### src/rtl/ex_div_unit_pkg.sv
// Shared definitions for the EX-stage iterative divider: data-bus width and FSM state encoding.
// Imported by ex_div_unit and ex_div_unit_div_step.
package ex_div_unit_pkg;

    localparam int DATA_BUS = 32;

    typedef enum logic [1:0] {
        DIV_IDLE = 2'b00,
        DIV_ZERO = 2'b01,
        DIV_ON   = 2'b10,
        DIV_END  = 2'b11
    } div_state_e;

endpackage

### src/rtl/ex_div_unit_div_step.sv
// One restoring-division step: shift in the next dividend bit, trial-subtract the divisor,
// keep the difference when it is non-negative and report that as the quotient bit.
module ex_div_unit_div_step
    import ex_div_unit_pkg::*;
#(
    parameter int WIDTH = DATA_BUS
) (
    input  logic [WIDTH:0]   rem_i,
    input  logic             dividend_bit_i,
    input  logic [WIDTH-1:0] divisor_i,
    output logic [WIDTH:0]   rem_o,
    output logic             q_bit_o
);

    logic [WIDTH:0] shifted;
    logic [WIDTH:0] diff;
    logic           unused_rem_msb;

    // The partial remainder is always below the divisor, so its top bit is zero before a shift.
    assign unused_rem_msb = rem_i[WIDTH];

    always_comb begin
        // NOTE: every signal written here is assigned on every path, so no latch is inferred.
        shifted = {rem_i[WIDTH-1:0], dividend_bit_i};
        diff    = shifted - {1'b0, divisor_i};
        q_bit_o = ~diff[WIDTH];
        rem_o   = q_bit_o ? diff : shifted;
    end

endmodule

### src/rtl/ex_div_unit.sv
// Iterative radix-2 restoring divider for DIV/DIVU; one quotient bit per cycle, stalls EX while busy.
// Optional macro EX_DIV_ZERO_FLAG_EN adds the div_zero_o flag port.
module ex_div_unit
    import ex_div_unit_pkg::*;
#(
    parameter int WIDTH = DATA_BUS,
    parameter int CNT_W = 6
) (
    input  logic             clk,
    input  logic             rst,
    input  logic             start_i,
    input  logic             signed_i,
    input  logic             annul_i,
    input  logic [WIDTH-1:0] opdata1_i,
    input  logic [WIDTH-1:0] opdata2_i,
    output logic [WIDTH-1:0] hi_o,
    output logic [WIDTH-1:0] lo_o,
    output logic             ready_o,
    output logic             hilo_write_en_o,
    output logic             stall_req_o
`ifdef EX_DIV_ZERO_FLAG_EN
    ,
    output logic             div_zero_o
`endif
);

    div_state_e       state_q;
    logic [CNT_W-1:0] cnt_q;
    logic [WIDTH:0]   rem_q;
    logic [WIDTH-1:0] dvd_q;
    logic [WIDTH-1:0] dvs_q;
    logic             quot_neg_q;
    logic             rem_neg_q;
    logic [WIDTH-1:0] hi_q;
    logic [WIDTH-1:0] lo_q;
    logic             ready_q;
`ifdef EX_DIV_ZERO_FLAG_EN
    logic             div_zero_q;
`endif

    logic             op1_neg;
    logic             op2_neg;
    logic [WIDTH-1:0] op1_abs;
    logic [WIDTH-1:0] op2_abs;
    logic [WIDTH:0]   rem_d;
    logic             q_bit;
    logic [WIDTH-1:0] quot_d;
    logic             last_step;

    assign op1_neg   = signed_i & opdata1_i[WIDTH-1];
    assign op2_neg   = signed_i & opdata2_i[WIDTH-1];
    assign op1_abs   = op1_neg ? -opdata1_i : opdata1_i;
    assign op2_abs   = op2_neg ? -opdata2_i : opdata2_i;
    assign last_step = (cnt_q == CNT_W'(WIDTH - 1));

    // The dividend register doubles as the quotient: each step shifts one dividend bit out and one quotient bit in.
    assign quot_d = {dvd_q[WIDTH-2:0], q_bit};

    ex_div_unit_div_step #(
        .WIDTH (WIDTH)
    ) u_div_step (
        .rem_i          (rem_q),
        .dividend_bit_i (dvd_q[WIDTH-1]),
        .divisor_i      (dvs_q),
        .rem_o          (rem_d),
        .q_bit_o        (q_bit)
    );

    always_ff @(posedge clk or negedge rst) begin
        if (!rst) begin
            // NOTE: sequential state uses non-blocking assignments so every register samples pre-edge values.
            state_q    <= DIV_IDLE;
            cnt_q      <= '0;
            rem_q      <= '0;
            dvd_q      <= '0;
            dvs_q      <= '0;
            quot_neg_q <= 1'b0;
            rem_neg_q  <= 1'b0;
            hi_q       <= '0;
            lo_q       <= '0;
            ready_q    <= 1'b0;
`ifdef EX_DIV_ZERO_FLAG_EN
            div_zero_q <= 1'b0;
`endif
        end else begin
            case (state_q)
                DIV_IDLE: begin
                    if (start_i && !annul_i) begin
                        if (opdata2_i == '0) begin
                            // Raw dividend is kept so the remainder reports it unmodified.
                            dvd_q   <= opdata1_i;
                            state_q <= DIV_ZERO;
                        end else begin
                            dvd_q      <= op1_abs;
                            dvs_q      <= op2_abs;
                            rem_q      <= '0;
                            quot_neg_q <= op1_neg ^ op2_neg;
                            rem_neg_q  <= op1_neg;
                            cnt_q      <= '0;
                            state_q    <= DIV_ON;
                        end
                    end
                end
                DIV_ZERO: begin
                    hi_q    <= dvd_q;
                    lo_q    <= '1;
                    ready_q <= 1'b1;
`ifdef EX_DIV_ZERO_FLAG_EN
                    div_zero_q <= 1'b1;
`endif
                    state_q <= DIV_END;
                end
                DIV_ON: begin
                    if (annul_i) begin
                        state_q <= DIV_IDLE;
                    end else begin
                        rem_q <= rem_d;
                        dvd_q <= quot_d;
                        cnt_q <= cnt_q + CNT_W'(1);
                        if (last_step) begin
                            lo_q    <= quot_neg_q ? -quot_d : quot_d;
                            hi_q    <= rem_neg_q ? -rem_d[WIDTH-1:0] : rem_d[WIDTH-1:0];
                            ready_q <= 1'b1;
                            state_q <= DIV_END;
                        end
                    end
                end
                DIV_END: begin
                    // Holding start_i keeps the result presented without relaunching.
                    if (!start_i || annul_i) begin
                        ready_q <= 1'b0;
`ifdef EX_DIV_ZERO_FLAG_EN
                        div_zero_q <= 1'b0;
`endif
                        state_q <= DIV_IDLE;
                    end
                end
                default: state_q <= DIV_IDLE;
            endcase
        end
    end

    assign hi_o            = hi_q;
    assign lo_o            = lo_q;
    assign ready_o         = ready_q;
    assign hilo_write_en_o = ready_q & ~annul_i;
    assign stall_req_o     = start_i & ~ready_q & ~annul_i;
`ifdef EX_DIV_ZERO_FLAG_EN
    assign div_zero_o      = div_zero_q;
`endif

endmodule

### config.mk
export PLATFORM = ihp-sg13g2
export DESIGN_NAME = ex_div_unit
export DESIGN_NICKNAME = d
export VERILOG_FILES = /design/src/rtl/ex_div_unit_pkg.sv /design/src/rtl/ex_div_unit_div_step.sv /design/src/rtl/ex_div_unit.sv
export SDC_FILE = /design/constraint.sdc
export NUM_CORES = 1
export LEC_CHECK = 0
export ABC_CLOCK_PERIOD_IN_PS = 6830
export BUFFER_PORTS_ARGS = -buffer_cell sg13g2_buf_4
export CORE_MARGIN = 20
export CORE_UTILIZATION = 25
export CTS_CLUSTER_DIAMETER = 80
export DETAILED_ROUTE_END_ITERATION = 16
export GPL_TIMING_DRIVEN = 0
export PLACE_DENSITY = 0.4
export SLEW_MARGIN = 20
export SYNTH_ARGS = -nofsm -noshare
export SYNTH_HDL_FRONTEND = slang
export SYNTH_SLANG_ARGS = --single-unit
### constraint.sdc
create_clock -name clk -period 6.83 [get_ports clk]
set_clock_uncertainty 0.05 [all_clocks]
set_input_delay 1.0245 -clock clk [delete_from_list [all_inputs] [get_ports clk]]
set_output_delay 1.0245 -clock clk [all_outputs]
set_load 0.02 [all_outputs]
==> metrics, run 1 <==
Remaining DRCs=0; count of distinct cell types in the synthesized netlist=38; worst reg2reg path startpoint=dvd_q[31]$_DFFE_PN0P_; area used by sequential logic in the layout=~8400 µm²; number of nets at the end of the flow=2086; die outline height=347 µm; RSZ-0062 raised after global routing=no; pins over their fanout limit=1; DRC marker count from the first detailed-route iteration=around 550; leak pwr=4.17 µW; max-slew violation count=0; Max IR drop VDD=4.57 mV; number of H-tree branching levels=5; post-route minimum period=4.62 ns; number of I/O port buffers=about 130; fraction of layout instances using a drive strength above 1=12.9%; Least-Margin Pin Slew=0.408 ns; HP Start=hi_o[11]$_DFFE_PN0P_; cell at the root of the clock tree=sg13g2_buf_16; I/O pin count=136; cell with the largest stage delay on the worst path=sg13g2_nand4_1; total number of placement rows=80; post-detail-place hpwl=59200 µm; Layout fillers=approximately 6300; failing checks=fanout limit; max cap viols=0; Seq/Total Area, Yosys=35.5%; Inserted Clock Buffers=49; post-route fraction of the period consumed by the critical path=67.6%; kind of end point of the critical path=register; achievable clock frequency=217 MHz; total of cells resized after clock tree synthesis=0; maximum number of buffers from clock root to sink=3; global-route congestion overflow total=0; number of clock sinks=171; register clock-pin slew on the reported worst setup and hold paths=0.02 ns; postcts setup bufs=0; die boundary width=around 350 µm; Layout Cells excl Fill=2026; initial antenna violation count=0; Mapped Area=between 20000 and 25000 µm²; maximum single-stage delay on the critical path=0.35 ns; later-pin clock latency in the skew report=0.30 ns; Die Outline Area=121000 µm²; syn avg cell area=roughly 14 µm²; final weighted congestion in routability-driven placement=~0.50; Well-Tap Cells=0; Final Worst Setup Slack=2.21 ns; Crit path buffers/inverters=10; post-route antenna net violation count=0; wire length of the first global-routing pass=104000 µm; multi-input logic area=12600 µm²; endpoint arrival time on the critical path=4.74 ns; headroom to the max-slew limit=between 80% and 90%; outcome=finished with violations; router iterations before antenna repair=4; launch point of the worst path=dvd_q[31]$_DFFE_PN0P_; Final Hold Vio Count=0; dpl cells=slightly below 2000; setup TNS after final layout=0 ns; HP Class=register to register; diode count=0; via count of the first global-routing pass=13200; clock tree from TritonCTS=done; Final Routed Wirelength=71800 µm; cell repeated most along the worst path=sg13g2_buf_1; Global Route Usage Sum=7.73%; cell taking the most area after synthesis=sg13g2_dfrbpq_1; average routed wire per standard cell=35.4 µm; dominant register cell in the synthesized netlist=sg13g2_dfrbpq_1; final setup violation count=0; via count=12800; largest net degree at the start of global routing=17; warnings from Yosys=1; post-place setup slack=1.80 ns; largest cells by area after synthesis=sg13g2_dfrbpq_1 36%, sg13g2_xnor2_1 8.0%, sg13g2_o21ai_1 7.3%, sg13g2_nand2_1 6.2%, sg13g2_buf_1 4.5%; post-synth top area share=35.5%; CTS hold repair buffers=0; critical setup path kind=register to register; Critical Path RT=6.95 ns; starting utilization of the core area=25.4%; gate count of the mapped netlist=1739; CP Max Fanout=8; pwr/cell area=165 nW/µm²; Via density=6.30; cell-by-cell listing of the critical path=buf_4 > buf_1 > nand2b_1 > a221oi_1 > or4_1 > buf_4 > a21o_1 > nand4_1 > a221oi_1 > buf_2 > xnor2_1 > buf_8 > buf_1 > buf_2 > buf_1 > buf_1 > buf_1 > nand2_1 > xnor2_1 > nand2_1 > xnor2_1 > nor2_1 > a21oi_1 > a21oi_1; Worst Setup Start Kind=register; Synth-to-Final Area Change=20.5%; floorplan core area=around 93000 µm²; number of register bits inferred by synthesis=171; top cell family by delay on the critical path=buffers and inverters; total nets after synthesis=1808
==> cell type report <==
type                       count  share of cell area, %
multi-input combinational   1230                   44.2
buffer                       216                   6.98
timing repair buffer         227                   8.99
inverter                     122                   2.35
clock buffer                  49                   7.82
clock inverter                11                  0.211
sequential                   171                   29.5
==> layout by cell type, fill, tap and decap left out, types with 10 or more instances in the layout <==
master and instances:
sg13g2_nor4_1 14, sg13g2_buf_8 11, sg13g2_or2_1 19, sg13g2_xnor2_1 130, sg13g2_nand4_1 23, sg13g2_or3_1 14
sg13g2_buf_2 41, sg13g2_nor3_1 43, sg13g2_nand3_1 27, sg13g2_mux2_1 14, sg13g2_nor2_1 137, sg13g2_o21ai_1 189
sg13g2_buf_1 248, sg13g2_buf_4 142, sg13g2_a21o_1 21, sg13g2_nand2b_1 36, sg13g2_xor2_1 64, sg13g2_nor2b_1 30
sg13g2_and2_1 19, sg13g2_nand2_1 200, sg13g2_a21oi_1 88, sg13g2_or4_1 10, sg13g2_a221oi_1 37, sg13g2_a22oi_1 71
sg13g2_buf_16 50, sg13g2_and3_1 15, sg13g2_dfrbpq_1 171, sg13g2_inv_1 131
==> power by group <==
group | total [µW] | switching [µW] | internal (µW)
clock network | 1480 | 432 | 1040
registers | 1550 | 29.7 | 1520
logic | 1670 | 1040 | 628
total | 4700 | 1500 | 3190
==> metrics by stage <==
step           total power, µW  hold slack (ns)  area (µm²)  utilization (%)
6_report                  4700            0.237       28400             30.6
5_1_grt                   4960            0.256       28400             30.6
4_1_cts                   4720            0.239       28400             30.6
3_5_place_dp              3240            0.233       26100             28.2
3_3_place_gp              3170            0.222       25400             27.4
2_1_floorplan             2700            0.212       23600                -
==> cell families (layout without fill, tap and decap cells) <==
| kind of cell | Yosys count | after routing | share of synthesized area, % |
|---|---|---|---|
| AOI/OAI and AO/OA | 407 | 407 | 17.4 |
| xor gates and xnor gates | 194 | 194 | 11.9 |
| and+or+nand+nor | 615 | 615 | 22.8 |
| muxes | 14 | 14 | 1.08 |
| DFF | 171 | 171 | 35.5 |
| buffers and inverters | 338 | 625 | 11.2 |
==> Yosys cell counts (27+ instances only) <==
library cell     instances
sg13g2_a21oi_1          88
sg13g2_a221oi_1         37
sg13g2_a22oi_1          71
sg13g2_buf_1           146
sg13g2_buf_2            41
sg13g2_dfrbpq_1        171
sg13g2_inv_1           120
sg13g2_nand2_1         200
sg13g2_nand2b_1         36
sg13g2_nand3_1          27
sg13g2_nor2_1          137
sg13g2_nor2b_1          30
sg13g2_nor3_1           43
sg13g2_o21ai_1         189
sg13g2_xnor2_1         130
sg13g2_xor2_1           64
==> flip-flops by register name, summed over array words and instances (netlist names), 2 cells and up <==
signal,flops
cnt_q,6
hi_o,32
lo_o,32
state_q,2
rem_q,32
dvs_q,32
dvd_q,32
==> tightest hold or removal path, stage by stage, from the launching register on <==
cell             delay [ns]
sg13g2_dfrbpq_1        0.18
sg13g2_nand2_1         0.04
sg13g2_o21ai_1         0.04
==> routing by layer <==
metal	routed length, µm	global-route usage (%)	vias up
Metal1	-	-	6491
Metal3	33300	13.0	219
Metal5	0	0	-
Metal4	1370	0	0
Metal2	37200	18.4	6044
==> final timing paths <==
path                                        end  slack, ns  depth (start not counted)
setup / recovery            hi_o[1]$_DFFE_PN0P_       2.21                         24
hold / removal             hi_o[11]$_DFFE_PN0P_       0.24                          2
setup reg to reg            hi_o[1]$_DFFE_PN0P_       2.21                         24
hold reg to reg            hi_o[11]$_DFFE_PN0P_       0.24                          2
max in group asynchronous  cnt_q[2]$_DFFE_PN0P_       4.74                          5
min in group asynchronous  lo_o[21]$_DFFE_PN0P_       1.13                          2
Note: power is estimated with default switching activity, not from simulation.
==> run 2, diff against run 1 <==
ABC_CLOCK_PERIOD_IN_PS = 4400   (was 6830)
clock period = 4.4 ns   (was 6.83 ns; I/O delays follow)
==> run 2 against run 1 <==
The flow still finishes with violations (fanout limit). Die area unchanged. Design area increased by 0.31%. Sequential share of layout area decreased by 0.092 points. Utilization increased by 0.096 points. Clock-buffer cell count unchanged. Sequential power increased by 55%. Worst setup slack got worse by 1.9 ns. Non-clock buffer count increased by 7. Clock power increased by 55%. Critical path depth increased by 1.
==> metrics, run 2 (same netlist as run 1, synthesis figures left out) <==
outcome=finished with violations; failing checks=fanout limit; clock tree from TritonCTS=done; post-route fraction of the period consumed by the critical path=92.1%; critical setup path kind=input pin to register; final weighted congestion in routability-driven placement=0.500; final cell area excluding filler cells=28500 µm²; post-route antenna net violation count=0; I/O pin count=136; average routed wire per standard cell=approximately 35 µm; Layout fillers=6285; placed inst area=26100 µm²; final design utilization=a little under a third; Least-Margin Pin Slew=around 0.38 ns; setup TNS after final layout=0 ns; number of clock sinks=171; commonest non-fill, non-tap cell in the layout=sg13g2_buf_1; kind of end point of the critical path=register; cell at the root of the clock tree=sg13g2_buf_16; register clock-pin slew on the reported worst setup and hold paths=~0.020 ns; number of nets at the end of the flow=2093; Max IR drop VDD=7.11 mV; DRC marker count from the first detailed-route iteration=565; later-pin clock latency in the skew report=0.30 ns; achievable clock frequency=~250 MHz; endpoint arrival time on the critical path=4.17 ns; diode count=0; number of I/O port buffers=125; headroom to the max-slew limit=84.7%; post-route minimum period=around 4.1 ns; Worst Setup Start Kind=input pin; multi-input logic area=between 10000 and 15000 µm²; Die Outline Area=around 120000 µm²; r2r worst-path depth=25; worst reg2reg path startpoint=rem_q[3]$_DFFE_PN0P_; Well-Tap Cells=0; largest net degree at the start of global routing=17; final setup violation count=0; area used by sequential logic in the layout=8380 µm²; wire length of the first global-routing pass=104000 µm; Inserted Clock Buffers=49; Final Worst Setup Slack=between 0.3 and 0.4 ns; HP Class=register to register; pins over their fanout limit=1; starting utilization of the core area=25.4%; total number of placement rows=80; Final Hold Vio Count=0; setup slack, reg-to-reg=0.39 ns; Worst Hold Path Cells=2; RSZ-0062 raised after global routing=no; CTS hold repair buffers=0; router iterations before antenna repair=5; top library cells by usage in the layout, fill and taps aside=246 x sg13g2_buf_1, 200 x sg13g2_nand2_1, 189 x sg13g2_o21ai_1, 171 x sg13g2_dfrbpq_1, 146 x sg13g2_buf_4; maximum number of buffers from clock root to sink=3; CP Max Fanout=8; fraction of layout instances using a drive strength above 1=around an eighth; leak pwr=4.17 µW; pwr/cell area=256 nW/µm²; Global Route Usage Sum=7.73%; max cap viols=0; Final Routed Wirelength=between 70000 and 80000 µm; number of H-tree branching levels=5; floorplan core area=92800 µm²; launch point of the worst path=opdata2_i[1]; HP Start=hi_o[8]$_DFFE_PN0P_; die outline height=347 µm; via count=between 10000 and 15000; final-layout worst hold slack=0.238 ns; Synth-to-Final Area Change=20.9%; crit path capture=rem_q[25]$_DFFE_PN0P_; Crit Reg-Reg Endpoint=hi_o[31]$_DFFE_PN0P_; via count of the first global-routing pass=13200; Remaining DRCs=0; global-route congestion overflow total=0; die boundary width=347 µm; post-place setup slack=-0.328 ns; Critical Path RT=4.51 ns; initial antenna violation count=0; max-slew violation count=0; post-detail-place hpwl=59200 µm; Via density=about 6.3
run 2: changes by cell type in the layout (fill, tap and decap cells not counted), sizes merged:
cell	delta
buf	+7
run 2: layout make-up:
class / instances / area share, %
clock buffer: 49 / 7.80
sequential: 171 / 29.4
multi-input combinational: 1230 / 44.0
inverter: 122 / 2.34
timing repair buffer: 234 / 9.27
clock inverter: 11 / 0.210
buffer: 216 / 6.96
run 2: worst min path at each step:
stage	slack (ns)	end
after floorplan	0.21	cnt_q[3]$_DFFE_PN0P_
after global placement	0.22	cnt_q[3]$_DFFE_PN0P_
after detailed placement	0.23	lo_o[0]$_DFFE_PN0P_
after CTS	0.24	lo_o[0]$_DFFE_PN0P_
after global routing	0.26	hi_o[9]$_DFFE_PN0P_
final	0.24	hi_o[8]$_DFFE_PN0P_
run 2: timing repair:
item                                   4_1_cts  5_1_grt
setup buffers                                2        5
gates resized for setup                      1        5
endpoints found under the hold margin        0        0
setup endpoints to repair                   22       44
pin swaps                                    1        3
run 2: report_power, final:
part | internal (µW) | switching (µW) | total [µW]
logic | 992 | 1620 | 2610
registers | 2350 | 45.8 | 2400
clock network | 1620 | 668 | 2290
total | 4970 | 2330 | 7300
run 2: critical path, stage by stage:
cell             delay [ns]
sg13g2_buf_8           0.06
sg13g2_or4_1           0.20
sg13g2_buf_4           0.09
sg13g2_nor4_2          0.21
sg13g2_nand4_1         0.17
sg13g2_buf_4           0.11
sg13g2_nor4_2          0.15
sg13g2_nand4_1         0.15
sg13g2_buf_4           0.11
sg13g2_nor4_2          0.14
sg13g2_nand4_1         0.22
sg13g2_nand3b_1        0.19
sg13g2_or3_1           0.16
sg13g2_buf_4           0.08
sg13g2_or3_1           0.19
sg13g2_or3_1           0.15
sg13g2_buf_4           0.10
sg13g2_o21ai_1         0.10
sg13g2_buf_2           0.13
sg13g2_buf_8           0.08
sg13g2_buf_1           0.20
sg13g2_buf_8           0.14
sg13g2_buf_1           0.21
sg13g2_nand2_1         0.10
sg13g2_o21ai_1         0.05
run 2: per-layer routing:
metal   part of all wire (%)  up-vias  track usage (%)  wire (µm)
Metal1                     -     6503                -          -
Metal2                    52     6035             18.4      37100
Metal3                    46      190             13.0      33300
Metal4                   2.0        0                0       1440
Metal5                     0        -                0          0
run 2: metrics by stage:
| stage | cells | power [µW] |
|---|---|---|
| 3_5_place_dp | 1966 | 5020 |
| 3_3_place_gp | 1864 | 4920 |
| 6_report | 2033 | 7300 |
| 2_1_floorplan | 1739 | 4190 |
| 5_1_grt | 2033 | 7720 |
| 4_1_cts | 2028 | 7330 |
